===== config.mk =====
export PLATFORM = ihp-sg13g2
export DESIGN_NAME = sqrt_r2
export DESIGN_NICKNAME = d
export VERILOG_FILES = /design/src/rtl/fpu_prim_pkg.sv /design/src/rtl/sqrt_step.sv /design/src/rtl/sqrt_r2.sv
export SDC_FILE = /design/constraint.sdc
export NUM_CORES = 1
export LEC_CHECK = 0
export ABC_AREA = 1
export BUFFER_PORTS_ARGS = -buffer_cell sg13g2_buf_1
export CAP_MARGIN = 20
export CORE_MARGIN = 30
export CORE_UTILIZATION = 59
export DETAILED_ROUTE_END_ITERATION = 16
export GPL_ROUTABILITY_DRIVEN = 1
export GPL_TIMING_DRIVEN = 1
export PLACE_DENSITY = 0.82
export REMOVE_ABC_BUFFERS = 1
export SLEW_MARGIN = 15
export SYNTH_ARGS = -nofsm -noshare
export SYNTH_HDL_FRONTEND = slang
export SYNTH_HIERARCHICAL = 1
export SYNTH_SLANG_ARGS = --single-unit

===== constraint.sdc =====
create_clock -name clk -period 2.9 [get_ports clk]
set_input_delay 0 -clock clk [delete_from_list [all_inputs] [get_ports clk]]
set_output_delay 0 -clock clk [all_outputs]
set_load 0.005 [all_outputs]

===== src/rtl/fpu_prim_pkg.sv =====
// fpu_prim_pkg: shared FPU primitive types and constants.
//   sqrt_state_t : sqrt_r2 FSM state (IDLE, CALC, DONE)
//   SQRT_W       : default radicand width
//   sqrt_cnt_w   : iteration counter width for a W-bit radicand
package fpu_prim_pkg;

    typedef enum logic [1:0] {
        IDLE = 2'd0,
        CALC = 2'd1,
        DONE = 2'd2
    } sqrt_state_t;

    localparam int SQRT_W = 48;

    function automatic int sqrt_cnt_w(input int w);
        return $clog2(w / 2);
    endfunction

endpackage


===== src/rtl/sqrt_step.sv =====
// sqrt_step: one radix-2 restoring square-root iteration (combinational).
// Ports:
//   r      in  W/2+2  partial remainder
//   q      in  W/2    partial root
//   b      in  2      next two radicand bits (MSB first)
//   r_next out W/2+2  updated partial remainder
//   q_next out W/2    updated partial root (new bit shifted in at LSB)
module sqrt_step
    import fpu_prim_pkg::*;
#(
    parameter int W = SQRT_W
) (
    input  logic [W/2+1:0] r,
    input  logic [W/2-1:0] q,
    input  logic [1:0]     b,
    output logic [W/2+1:0] r_next,
    output logic [W/2-1:0] q_next
);
    localparam int H = W / 2;

    logic [H+3:0] w_lhs;
    logic [H+1:0] w_rhs;
    logic [H+1:0] w_diff;
    logic         w_ge;

    // A full-width compare picks the branch, so the difference only needs
    // its low H+2 bits: a non-negative trial result always fits there.
    assign w_lhs  = {r, b};
    assign w_rhs  = {q, 2'b01};
    assign w_ge   = w_lhs >= {2'b00, w_rhs};
    assign w_diff = w_lhs[H+1:0] - w_rhs;
    assign r_next = w_ge ? w_diff : w_lhs[H+1:0];
    assign q_next = {q[H-2:0], w_ge};

endmodule


===== src/rtl/sqrt_r2.sv =====
// sqrt_r2: iterative radix-2 restoring integer square root, one root bit per clock.
// Ports:
//   clk    in  1      rising-edge clock
//   rst_n  in  1      synchronous active-low reset
//   start  in  1      request, accepted only while ready=1
//   rad    in  W      radicand, captured on the accepted start
//   ready  out 1      can accept start (IDLE or DONE)
//   busy   out 1      iteration in progress (CALC)
//   done   out 1      one-cycle pulse, results valid from this cycle on
//   root   out W/2    floor(sqrt(rad))
//   rem    out W/2+1  rad - root*root
//   exact  out 1      rem == 0
module sqrt_r2
    import fpu_prim_pkg::*;
#(
    parameter int W = SQRT_W
) (
    input  logic           clk,
    input  logic           rst_n,
    input  logic           start,
    input  logic [W-1:0]   rad,
    output logic           ready,
    output logic           busy,
    output logic           done,
    output logic [W/2-1:0] root,
    output logic [W/2:0]   rem,
    output logic           exact
);
    localparam int            H    = W / 2;
    localparam int            CW   = sqrt_cnt_w(W);
    localparam logic [CW-1:0] LAST = CW'(H - 1);

    sqrt_state_t   r_state;
    logic [CW-1:0] r_cnt;
    logic [W-1:0]  r_rad;
    logic [H+1:0]  r_prem;
    logic [H-1:0]  r_proot;
    logic [H-1:0]  r_root;
    logic [H:0]    r_rem;
    logic          r_exact;

    logic [H+1:0]  w_r_next;
    logic [H-1:0]  w_q_next;

    sqrt_step #(.W(W)) u_step (
        .r      (r_prem),
        .q      (r_proot),
        .b      (r_rad[W-1:W-2]),
        .r_next (w_r_next),
        .q_next (w_q_next)
    );

    assign ready = (r_state == IDLE) || (r_state == DONE);
    assign busy  = r_state == CALC;
    assign done  = r_state == DONE;
    assign root  = r_root;
    assign rem   = r_rem;
    assign exact = r_exact;

    always_ff @(posedge clk) begin
        if (!rst_n) begin
            r_state <= IDLE;
            r_cnt   <= '0;
            r_rad   <= '0;
            r_prem  <= '0;
            r_proot <= '0;
            r_root  <= '0;
            r_rem   <= '0;
            r_exact <= 1'b1;
        end else if (ready && start) begin
            r_state <= CALC;
            r_cnt   <= '0;
            r_rad   <= rad;
            r_prem  <= '0;
            r_proot <= '0;
        end else if (r_state == CALC) begin
            r_rad   <= {r_rad[W-3:0], 2'b00};
            r_prem  <= w_r_next;
            r_proot <= w_q_next;
            r_cnt   <= r_cnt + 1'b1;
            if (r_cnt == LAST) begin
                r_state <= DONE;
                r_root  <= w_q_next;
                // The remainder MSB is always zero on completion; the full
                // width still feeds the exact flag.
                r_rem   <= w_r_next[H:0];
                r_exact <= w_r_next == '0;
            end
        end else begin
            r_state <= IDLE;
        end
    end

endmodule

== After elaboration in Yosys (flattened, before gate mapping) ==
Cells that the tools add are included.

* Reduce and logical (&&, ||, !) cells: 8
* Equal/unequal tests: 4
* Multiplexer cells: 6
* $add $sub $neg: 2
* Bitwise gates (word level): 3
* $lt $le $gt $ge: 1

{| class="wikitable"
|+ Operators with widths
! cell !! number
|-
| $mux W48 || 2
|-
| $ge A28 B26 Y1 || 1
|-
| $logic_not A26 Y1 || 1
|-
| $mux W26 || 1
|-
| $sub A26 B26 Y26 || 1
|-
| $add A5 B1 Y5 const B || 1
|-
| $eq A5 B5 Y1 const B || 1
|-
| $mux W1 || 3
|-
| $ne A3 B1 Y1 const B || 1
|-
| $not A1 Y1 || 3
|-
| $reduce_and A3 Y1 || 1
|-
| $reduce_or A3 Y1 || 1
|-
| $eq A2 B1 Y1 const B || 1
|-
| $eq A2 B2 Y1 const B || 1
|-
| $logic_not A2 Y1 || 1
|-
| $reduce_bool A2 Y1 || 1
|-
| $reduce_or A2 Y1 || 1
|-
| $logic_and A1 B1 Y1 || 1
|-
| $logic_or A1 B1 Y1 || 1
|}

* Flip-flop bits (word level): 155
* Bits of input ports: 51
* Output and inout port bits: 53

== Depth between registers and ports, before layout ==
Gate-level depths: netlist of run 1.

* Word-level depth: 5
* Depth in mapped cells: 38
* Mapped depth without buffers: 37

== Hierarchy ==
Netlist of run 1, hierarchy kept.

{| class="wikitable"
|+ By module, submodules not included
! module !! cells an instance !! area an instance (µm²) !! times used
|-
| sqrt_r2 || 864 || 13,285.0 || 1
|-
| sqrt_step || 298 || 2,590.5 || 1
|}

== Worst setup path after synthesis of run 1 ==
OpenSTA, ideal clock, no wires.

* Kind: reg-to-reg
* Start point: reg r_rad[46]
* End point: reg r_exact, in the netlist exact
* Cell stages (with the launch flop): 38
* Period minus slack after synthesis: 2.538 ns
* Data arrival time: 2.420 ns
* Data required time: 2.783 ns
* Path slack: 0.362 ns
* Path through: dfrbpq_1 inv_4 nand2_2 nand2_2 nand3_1 nand3_1 nand2_1 nand3_1 nand2_1 nand3_1 nand2_1 nand3_1 nand2_1 nand3_1 nand2_1 nand2_2 nand2_2 nand2_2 [... 2 more ...] nand2_1 nand3_1 nand2_1 nand3_1 nand2_1 nand3_1 nand2_1 nand2_2 nand2_2 buf_4 o21ai_1 nor2_1 nand2_1 nor2_1 nand2_1 nor2_1 nand2_1 nand2_1

* Longest elaborated chain between the ends: 3
* Elaborated cells between the ends (all ways): 4
* Classes of those cells: add/sub (1); order compare (1); mux (1); reduce/logical (1)

{| class="wikitable"
|+ RTL lines
! item !! RTL line !! RTL
|-
| from (decl) || sqrt_r2.sv:35 || <nowiki>logic [W-1:0] r_rad;</nowiki>
|-
| from (signal assigned) || sqrt_r2.sv:73 || <nowiki>r_rad <= rad;</nowiki>
|-
| from (signal assigned) || sqrt_r2.sv:77 || <nowiki>r_rad <= {r_rad[W-3:0], 2'b00};</nowiki>
|-
| $sub A26 B26 Y26 or $ge A28 B26 Y1 (tied branches) || sqrt_step.sv:31, sqrt_step.sv:30 ||
|-
| $mux W26 (*) || sqrt_step.sv:32 || <nowiki>assign r_next = w_ge ? w_diff : w_lhs[H+1:0];</nowiki>
|-
| via w_r_next[10] || sqrt_r2.sv:42 || <nowiki>logic [H+1:0] w_r_next;</nowiki>
|-
| $logic_not A26 Y1 (*) || sqrt_r2.sv:87 || <nowiki>r_exact <= w_r_next == '0;</nowiki>
|-
| to (signal assigned) || sqrt_r2.sv:69 || <nowiki>r_exact <= 1'b1;</nowiki>
|-
| to (signal assigned) || sqrt_r2.sv:87 ||
|-
| to (decl) || sqrt_r2.sv:40 || <nowiki>logic r_exact;</nowiki>
|}

Mark *: on every way through the listed nets, which the timed path passes. The rest lies on a longest branch.
A chain may end at the register's enable or synchronous reset.

== Worst setup path in the final report of run 1 ==
* Start point: reg r_prem[0]
* End point: reg r_exact, in the netlist exact

* Longest elaborated chain between the ends: 3
* Elaborated cells between the ends (all ways): 4
* Classes of those cells: add/sub (1); order compare (1); mux (1); reduce/logical (1)

{| class="wikitable"
|+ RTL lines
! item !! RTL line !! RTL
|-
| from (decl) || sqrt_r2.sv:36 || <nowiki>logic [H+1:0] r_prem;</nowiki>
|-
| from (signal assigned) || sqrt_r2.sv:78 || <nowiki>r_prem <= w_r_next;</nowiki>
|-
| $sub A26 B26 Y26 or $ge A28 B26 Y1 (tied branches) || sqrt_step.sv:31, sqrt_step.sv:30 ||
|-
| $mux W26 (*) || sqrt_step.sv:32 ||
|-
| via w_r_next[25] || sqrt_r2.sv:42 ||
|-
| $logic_not A26 Y1 (*) || sqrt_r2.sv:87 ||
|}

Marked as above.

==> impl_results.md, run 1 <==
- Maxcap violations: 0
- GRT Max-Usage Layer: Metal2
- Setup violations, final: 42
- CTS tree: done
- Cell mode on critical path: nand2_1
- Port Buffers: 103
- Avg Cell Area, Syn: 13.66 um^2
- Placement Setup Slack: -0.1566 ns
- Final Hold Viols: 0
- Initial antenna violation count: 0
- CTS sink cnt: 155
- Final period utilization: 109.1%
- All-Layer GR Usage: 9.411%
- Layout Cells excl Fill: 1637
- Grt total ovfl: 0
- Placed cell area: 17870 um^2
- H-tree levels: 5
- Via/cell ratio: 5.745
- DIE HEIGHT: 224.0 um
- Fillcell total: 1050
- Clk slew on worst S/H paths: 0.03 ns
- Drt drc: 0
- Slew of the pin with the lowest slew margin: 0.2645 ns
- Pins over their slew limit: 0
- Max VDD drop: 0.01733 V
- Worst Skew: 0.01963 ns
- Post-Route WL: 38500 um
- Rel. slew slack: 89.45%
- Syn. warnings: 4
- Clock Latency Late Sink: 0.38 ns
- Synth Register Bits: 155
- HP Class: input pin to register
- Die area: 50190 um^2
- Boundary Pins: 104
- Tapcells: 0
- Initial Utilization: 59.67%
- First-pass GRT wire length: 56900 um
- Share of layout cells above drive strength 1: 10.51%
- Drt first pass iters: 5
- Synth Instances: 1162
- Sequential cell area: 7599 um^2
- Max-fanout violation count: 1
- Worst EP required: 3.16 ns
- Leak Pwr: 482.5 nW
- GPL Wtd Cong: 0.5375
- Pin count of the biggest net entering global routing: 17
- Detail Route Antenna Nets: 0
- First DRT Iteration DRCs: 661
- CP Max Fanout: 3
- Final WS setup: -0.2635 ns
- Max frequency: 316.1 MHz
- Routed WL per cell: 23.52 um
- CP Launch Type: register
- Failing checks: fanout limit, setup timing
- Crit path time final: 3.164 ns
- Post-DP HPWL: 24140 um
- Post-synthesis cell type count: 27
- Nets: 1685
- Area delta synth->final: 34.75%
- Grt Metal3 use: 13.67%
- # rows: 43
- Clk root buf: buf_8
- Final instance area: 21390 um^2
- Clk buf depth: 3
- Seq/Total Area, Yosys: 47.83%
- Inst Count DP: 1451
- Antenna diode count: 0
- CP Capture Type: register
- Post-Syn Area: 15880 um^2
- Vias in the first global route: 8824
- CTS Buf Count: 49
- CP max stage delay: 0.21 ns
- Metal4 Use GR: 0.6833%
- RSZ-0062 raised after global routing: true
- Status: complete, but fails checks
- Die X: 224.0 um
- Core region area: 26600 um^2
- Global routing Metal2 resource utilization: 24.55%
- Multi-input logic area: 7085 um^2
- Most used DFF post-synth: dfrbpq_1
- Finished Core Util: 80.41%
- DR vias: 9404
- CP max stage cell: dfrbpq_2
- WS Path Type: register to register
- Pwr dens: 324.1 nW/um^2
- Arrival time at the worst endpoint: 3.43 ns
final cells by class:
| class | instances | area share, % |
|---|---|---|
| Inverter | 120 | 3.180 |
| Tie cell | 155 | 5.258 |
| Clock inverter | 5 | 0.1272 |
| Multi-Input combinational cell | 788 | 33.12 |
| Sequential cell | 155 | 35.52 |
| Timing Repair Buffer | 365 | 15.77 |
| Clock buffer | 49 | 7.031 |
cell usage after synthesis, types with 5 or more instances:
| cell | n | area (um^2) |
|---|---|---|
| nand3_1 | 25 | 226.8 |
| xor2_1 | 5 | 72.58 |
| nand2b_1 | 10 | 90.72 |
| inv_2 | 5 | 36.29 |
| nor3_1 | 54 | 489.9 |
| nand2_1 | 170 | 1234 |
| nor2_1 | 235 | 1706 |
| nand2_2 | 11 | 119.8 |
| inv_1 | 114 | 620.5 |
| o21ai_1 | 95 | 861.8 |
| a21oi_1 | 60 | 544.3 |
| a22oi_1 | 13 | 141.0 |
| a221oi_1 | 13 | 188.7 |
| nor2b_1 | 20 | 181.4 |
| xnor2_1 | 21 | 304.8 |
| buf_8 | 5 | 117.9 |
| buf_2 | 6 | 54.43 |
| dfrbpq_1 | 155 | 7593 |
| buf_1 | 83 | 602.4 |
| nand4_1 | 52 | 566.1 |
state kept, by name, summed over array words and instances (netlist names):
| register | flops |
|---|---|
| r_rad | 48 |
| r_prem | 26 |
| rem | 25 |
| r_proot | 24 |
| root | 24 |
| r_cnt | 5 |
| r_state | 2 |
| exact | 1 |
cells in the final DEF (no fill, tap or decap), drive strengths merged, types with 10 or more instances in the layout:
master / n
buf: 359
nor2: 236
nand2: 181
tiehi: 155
dfrbpq: 155
inv: 125
o21ai: 95
a21oi: 61
dlygate4sd3: 55
nor3: 54
nand4: 52
nand3: 25
xnor2: 21
nor2b: 20
a221oi: 13
a22oi: 13
nand2b: 10
kinds of logic (layout without fill, tap and decap cells):
group	count (synthesis)	count (layout)	share of synthesized area [%]
XOR/XNOR	26	26	2.377
AND/OR/NAND/NOR	580	580	29.27
flip-flops	155	155	47.83
other	1	155	0.04572
buffers and inverters	218	539	9.452
AO/OA/AOI/OAI	182	182	11.03
routing by layer:
metal	part of all wire (%)	wire length, um
Metal3	39	14980
Metal5	0.036	14
Metal4	8.2	3151
Metal2	53	20350
stage by stage:
stage | hold slack [ns] | TNS (ns) | total power, mW
2_1_floorplan | 0.08586 | 0 | 3.734
3_3_place_gp | 0.1704 | -0.003903 | 4.016
3_5_place_dp | 0.1778 | -0.7387 | 4.042
4_1_cts | 0.01087 | 0 | 6.618
5_1_grt | 0.01853 | -15.38 | 7.188
6_report | 0.04374 | -3.410 | 6.934
report_power, final:
| group | internal (mW) | switching (mW) |
|---|---|---|
| registers | 3.03 | 0.0599 |
| clock network | 1.64 | 0.750 |
| logic | 0.636 | 0.814 |
worst paths after layout:
path | startpoint | end | slack [ns] | cells past startpoint
max reg2reg | r_prem[0] | exact | -0.26 | 38
min reg2reg | rem[2] | rem[2] | 0.30 | 2
max | r_prem[0] | exact | -0.26 | 38
min | start | r_state[0] | 0.04 | 4
timing repair:
item | 4_1_cts | 5_1_grt
setup endpoints to repair | 26 | 54
endpoints found under the hold margin | 49 | 0
hold buffers | 55 | 0
resized for setup | 17 | 93
setup buffers | 61 | 24
cloned | 0 | 0
pin swaps | 12 | 51
worst max-delay path, delay by kind of cell, from the launching register on:
| kind | cells | cell delay [ns] |
|---|---|---|
| AND/OR/NAND/NOR | 35 | 2.65 |
| buffers and inverters | 3 | 0.22 |
| flip-flops | 1 | 0.21 |
(Power assumes the default switching activity.)
==> inputs of run 2 (changes only) <==
--- a/config.mk
+++ b/config.mk
@@ -8,6 +8,7 @@
 export ABC_AREA = 1
 export BUFFER_PORTS_ARGS = -buffer_cell sg13g2_buf_1
 export CAP_MARGIN = 20
+export CORE_ASPECT_RATIO = 0.5
 export CORE_MARGIN = 30
 export CORE_UTILIZATION = 59
 export DETAILED_ROUTE_END_ITERATION = 16
==> impl_results.md, run 2 (synthesis results as in run 1) <==
- Metal4 Use GR: 1.062% (+0.38 points)
- Sequential cell area: 7597 um^2 (about the same)
- Vias in the first global route: 9257 (+4.9%)
- Initial antenna violation count: 0 (unchanged)
- Leak Pwr: 466.2 nW (-3.4%)
- Max frequency: 294.1 MHz (-7.0%)
- CP Capture Type: register
- Clk root buf: buf_8
- Setup violations, final: 53 (+26%)
- Switching share of power: 24.50% (+1.1 points)
- Inst Count DP: 1448 (-0.21%)
- First-pass GRT wire length: 60710 um (+6.7%)
- Core region area: 26240 um^2 (-1.4%)
- Setup crit start: r_prem[0]
- Worst hold slack: 0.07670 ns (+0.03296 ns)
- All-Layer GR Usage: 9.781% (+0.37 points)
- Clk buf depth: 3 (unchanged)
- Rel. slew slack: 87.16% (-2.3 points)
- Hold Path Origin: start
- Clk slew on worst S/H paths: 0.03 ns (about the same)
- Antenna diode count: 0 (unchanged)
- Clock power share: 33.9% (-0.6 points)
- RSZ-0062 raised after global routing: true
- CTS Buf Count: 49 (unchanged)
- Grt Metal3 use: 13.40% (-0.27 points)
- Failing checks: fanout limit, setup timing
- Pwr dens: 329.8 nW/um^2 (+1.8%)
- Die area: 51390 um^2 (+2.4%)
- Nets: 1724 (+2.3%)
- CP max stage cell: nand4_1
- HP Class: input pin to register
- First DRT Iteration DRCs: 841 (+27%)
- # rows: 30 (-30%)
- Via/cell ratio: 5.960 (+3.7%)
- Final Hold Viols: 0 (unchanged)
- DIE HEIGHT: 176.0 um (-21%)
- Initial Utilization: 60.51% (+0.84 points)
- Fillcell total: 925 (-12%)
- WS Path Type: register to register
- CP max stage delay: 0.25 ns (+0.04 ns)
- Boundary Pins: 104 (unchanged)
- Drt drc: 0 (unchanged)
- Die X: 292.0 um (+30%)
- Worst EP required: 3.16 ns (about the same)
- Clock Latency Late Sink: 0.38 ns (about the same)
- Status: complete, but fails checks
- Switch Pwr: 1.747 mW (+7.6%)
- Share of layout cells above drive strength 1: 9.069% (-1.4 points)
- Pins over their slew limit: 0 (unchanged)
- Most flop-heavy register: r_rad
- CP Launch Type: register
- Combinational Power Share: 22.7% (+1.8 points)
- Placement Setup Slack: -0.1260 ns (+0.03061 ns)
- Global routing Metal2 resource utilization: 26.15% (+1.6 points)
- Max FFs per register: 48 (unchanged)
- Overall power: 7.129 mW (+2.8%)
- Max VDD drop: 0.007911 V (-54%)
- CTS tree: done
- Int Power: 5.381 mW (+1.3%)
- Multi-input logic area: 7029 um^2 (-0.79%)
- R2R Path Start: r_prem[0]
- Most frequent cells in the layout: buf_1, nor2_1, tiehi
- Pin count of the biggest net entering global routing: 17 (unchanged)
- GRT Max-Usage Layer: Metal2
- Port Buffers: 103 (unchanged)
- Post-DP HPWL: 24630 um (+2.0%)
- Layout Cells excl Fill: 1676 (+2.4%)
- GPL Wtd Cong: 0.5172 (-3.8%)
- Area delta synth->final: 36.14%
- Slew of the pin with the lowest slew margin: 0.3218 ns (+0.05732 ns)
- Crit path time final: 3.400 ns (+0.2366 ns)
- Worst Skew: 0.01414 ns (-0.005497 ns)
- Max-fanout violation count: 1 (unchanged)
- Tapcells: 0 (unchanged)
- Final WS setup: -0.5001 ns (-0.2366 ns)
- Arrival time at the worst endpoint: 3.66 ns (+0.23 ns)
- Routed WL per cell: 25.10 um (+6.7%)
- Final period utilization: 117.2% (+8.2 points)
- DR vias: 9989 (+6.2%)
- Detail Route Antenna Nets: 0 (unchanged)
- Seq pwr share: 43.4% (-1.2 points)
- H-tree levels: 5 (unchanged)
- CP Max Fanout: 8 (+5)
- CTS sink cnt: 155 (unchanged)
- Grt total ovfl: 0 (unchanged)
- Cell mode on critical path: nand2_2
- Post-Route WL: 42070 um (+9.3%)
- Commonest non-fill, non-tap cell in the layout: buf_1
- Drt first pass iters: 5 (unchanged)
- Maxcap violations: 0 (unchanged)
run 2: final timing paths:
path / slack [ns] / endpoint / cells past startpoint
worst min-delay path: 0.08 / r_prem[3] / 4
worst min register to register: 0.30 / r_rad[41] / 2
worst max register to register: -0.50 / exact / 37
worst max-delay path: -0.50 / exact / 37
run 2: metal layers:
metal / up-vias / wire length [um] / part of all wire [%]
Metal2: 4531 / 21450 / 51
Metal3: 717 / 15540 / 37
Metal1: 4733 / - / -
Metal4: 8 / 5008 / 12
Metal5: - / 76 / 0.18
run 2: metrics by stage:
| step | instance area [um^2] | utilization [%] | setup TNS (ns) |
|---|---|---|---|
| floorplan | 16160 | - | 0 |
| global placement | 17870 | 68.12 | -0.03338 |
| detailed placement | 17870 | 68.12 | -0.1350 |
| CTS | 21130 | 80.55 | 0 |
| global route | 21610 | 82.38 | -27.67 |
| finish | 21610 | 82.38 | -13.30 |
run 2: critical path, delay by kind of cell, from the launching register on:
| family | cells | cell delay (ns) |
|---|---|---|
| and+or+nand+nor | 32 | 2.64 |
| DFF | 1 | 0.20 |
| buffers and inverters | 3 | 0.21 |
| AOI/OAI and AO/OA | 1 | 0.08 |
| xor gates and xnor gates | 1 | 0.11 |
run 2: timing repair:
action,CTS,global route
resized for setup,12,75
pin swaps,5,25
setup buffers,108,27
gates cloned,0,0
hold endpoints to repair,48,0
hold buffers,55,0
endpoints found under the setup margin,3,54
run 2: layout make-up:
| cell class | count | share of cell area (%) |
|---|---|---|
| clock inverters | 5 | 0.1259 |
| repair buffers | 404 | 16.90 |
| tie cells | 155 | 5.205 |
| clock buffers | 49 | 6.959 |
| flip-flops and latches | 155 | 35.15 |
| inverters | 120 | 3.140 |
| multi-input cells | 788 | 32.52 |
run 2: power by group through the flow:
stage	clock network, mW	registers [mW]	logic [mW]
floorplan	0	3.09	0.640
global placement	0	3.11	0.910
detailed placement	0	3.11	0.948
CTS	2.40	3.09	1.25
global route	2.52	3.10	1.73
finish	2.42	3.09	1.62
==> inputs of run 3 (changes only) <==
--- a/config.mk
+++ b/config.mk
@@ -10,11 +10,12 @@
 export CAP_MARGIN = 20
 export CORE_ASPECT_RATIO = 0.5
 export CORE_MARGIN = 30
-export CORE_UTILIZATION = 59
+export CORE_UTILIZATION = 60
+export CTS_BUF_LIST = sg13g2_buf_2
 export DETAILED_ROUTE_END_ITERATION = 16
 export GPL_ROUTABILITY_DRIVEN = 1
 export GPL_TIMING_DRIVEN = 1
-export PLACE_DENSITY = 0.82
+export PLACE_DENSITY = 0.83
 export REMOVE_ABC_BUFFERS = 1
 export SLEW_MARGIN = 15
 export SYNTH_ARGS = -nofsm -noshare
==> impl_results.md, run 3 (synthesis results as in run 1) <==
- # rows: 30 (unchanged)
- Drt first pass iters: 4 (-1)
- Worst Skew: 0.01970 ns (+0.005566 ns)
- Detail Route Antenna Nets: 0 (unchanged)
- R2r worst-path depth: 34 (-8.1%)
- Max-fanout violation count: 1 (unchanged)
- Post-Route WL: 35920 um (-15%)
- Most flop-heavy register: r_rad
- Nets: 1705 (-1.1%)
- Crit path time final: 3.150 ns (-0.2505 ns)
- HP Class: input pin to register
- CTS sink cnt: 155 (unchanged)
- Arrival time at the worst endpoint: 3.47 ns (-0.19 ns)
- Final period utilization: 108.6% (-8.6 points)
- DR WL Metal3: 13760 um (-11%)
- Worst hold slack: 0.1025 ns (+0.02579 ns)
- Setup violations, final: 48 (-9.4%)
- Initial Utilization: 61.02% (+0.51 points)
- DR vias: 9352 (-6.4%)
- Maxcap violations: 0 (unchanged)
- Boundary Pins: 104 (unchanged)
- Failing checks: fanout limit, setup timing
- Area delta synth->final: 28.25%
- First-pass GRT wire length: 55370 um (-8.8%)
- Share of layout cells above drive strength 1: 9.053% (-0.017 points)
- CP max stage delay: 0.20 ns (-0.05 ns)
- Placed cell area: 17890 um^2 (about the same)
- WL Metal4: 2633 um (-47%)
- Tapcells: 0 (unchanged)
- All-Layer GR Usage: 8.851% (-0.93 points)
- Port Buffers: 103 (unchanged)
- Layout Cells excl Fill: 1657 (-1.1%)
- Fillcell total: 1097 (+19%)
- Most frequent cells in the layout: buf_1, nor2_1, tiehi
- Status: complete, but fails checks
- Hold Crit Depth: 4 (unchanged)
- Routed WL per cell: 21.67 um (-14%)
- Core region area: 26020 um^2 (-0.83%)
- Cell mode on critical path: nand2_2
- Vias in the first global route: 8943 (-3.4%)
- Crit. path cell count: 34 (-8.1%)
- RSZ-0062 raised after global routing: true
- Post-DP HPWL: 24680 um (+0.23%)
- Slew of the pin with the lowest slew margin: 0.3463 ns (+0.02445 ns)
- Final TNS setup: -5.406 ns (+7.894 ns)
- Pin count of the biggest net entering global routing: 17 (unchanged)
- Die area: 50760 um^2 (-1.2%)
- Rel. slew slack: 86.19% (-0.97 points)
- CP Max Fanout: 8 (unchanged)
- Pins over their slew limit: 0 (unchanged)
- Via/cell ratio: 5.644 (-5.3%)
- DIE HEIGHT: 175.0 um (-0.55%)
- CP max stage cell: dfrbpq_1
- Crit path buffers/inverters: 2 (-1)
- CP Launch Type: register
- Placement Setup Slack: -0.09686 ns (+0.02910 ns)
- Final WS setup: -0.2496 ns (+0.2505 ns)
- Worst EP required: 3.22 ns (+0.06 ns)
- Initial antenna violation count: 0 (unchanged)
- Pwr dens: 264.8 nW/um^2 (-20%)
- CP Capture Type: register
- WS Path Type: register to register
- Clock Latency Late Sink: 0.44 ns (+0.06 ns)
- Commonest non-fill, non-tap cell in the layout: buf_1
- Highest routed layer: Metal5
- Antenna diode count: 0 (unchanged)
- Final instance area: 20360 um^2 (-5.8%)
- CTS tree: done
- Max VDD drop: 0.006331 V (-20%)
- Grt total ovfl: 0 (unchanged)
- Drt drc: 0 (unchanged)
- Final Hold Viols: 0 (unchanged)
- Overall power: 5.391 mW (-24%)
- Clk root buf: buf_2
- First DRT Iteration DRCs: 715 (-15%)
- Finished Core Util: 78.26% (-4.1 points)
- Max frequency: 317.5 MHz (+8.0%)
- H-tree levels: 5 (unchanged)
- WL Metal2: 19520 um (-9.0%)
- Worst path top cell family by delay: simple AND/OR/NAND/NOR gates
- Clk slew on worst S/H paths: 0.07 ns (+0.04 ns)
- Leak Pwr: 473.8 nW (+1.6%)
- CTS Buf Count: 49 (unchanged)
- Inst Count DP: 1453 (+0.35%)
- GPL Wtd Cong: 0.5046 (-2.4%)
- Max FFs per register: 48 (unchanged)
- Clk buf depth: 3 (unchanged)
- Die X: 290.0 um (-0.66%)
## run 3: repair_timing
action | 4_1_cts | 5_1_grt
hold buffers | 57 | 0
pin swaps | 6 | 35
setup buffers | 82 | 27
hold endpoints to repair | 53 | 0
gates resized for setup | 16 | 74
setup endpoints to repair | 12 | 54
## run 3: cell type report
cell class	count	area [um^2]	area share [%]
sequential	155	7601	37.33
multi-input combinational	788	7014	34.45
timing repair buffer	385	3478	17.08
tie	155	1125	5.525
inverter	120	671.3	3.297
clock buffer	49	444.5	2.183
clock inverter	5	27.22	0.1337
## run 3: metal layers
layer	vias up	global-route usage, %
Metal1	4686	-
Metal2	4159	23.25
Metal3	501	12.52
Metal4	6	0.9086
Metal5	-	0
## run 3: path summary, 6_finish.rpt
path / startpoint / slack, ns / to
setup / recovery: r_proot[0] / -0.25 / exact
hold reg to reg: r_rad[7] / 0.31 / r_rad[7]
setup reg to reg: r_proot[0] / -0.25 / exact
hold / removal: rad[30] / 0.10 / r_rad[30]
## run 3: worst reg2reg max path: cells and delay by family, from the launching register on
kind | cells | stage delay (ns)
flops | 1 | 0.20
simple gates | 30 | 2.51
buf+inv | 2 | 0.20
compound gates | 2 | 0.15
## run 3: power breakdown
group / internal (mW) / switching, mW
combinational: 0.641 / 0.811
sequential: 3.01 / 0.0575
clock: 0.339 / 0.536
total: 3.99 / 1.40
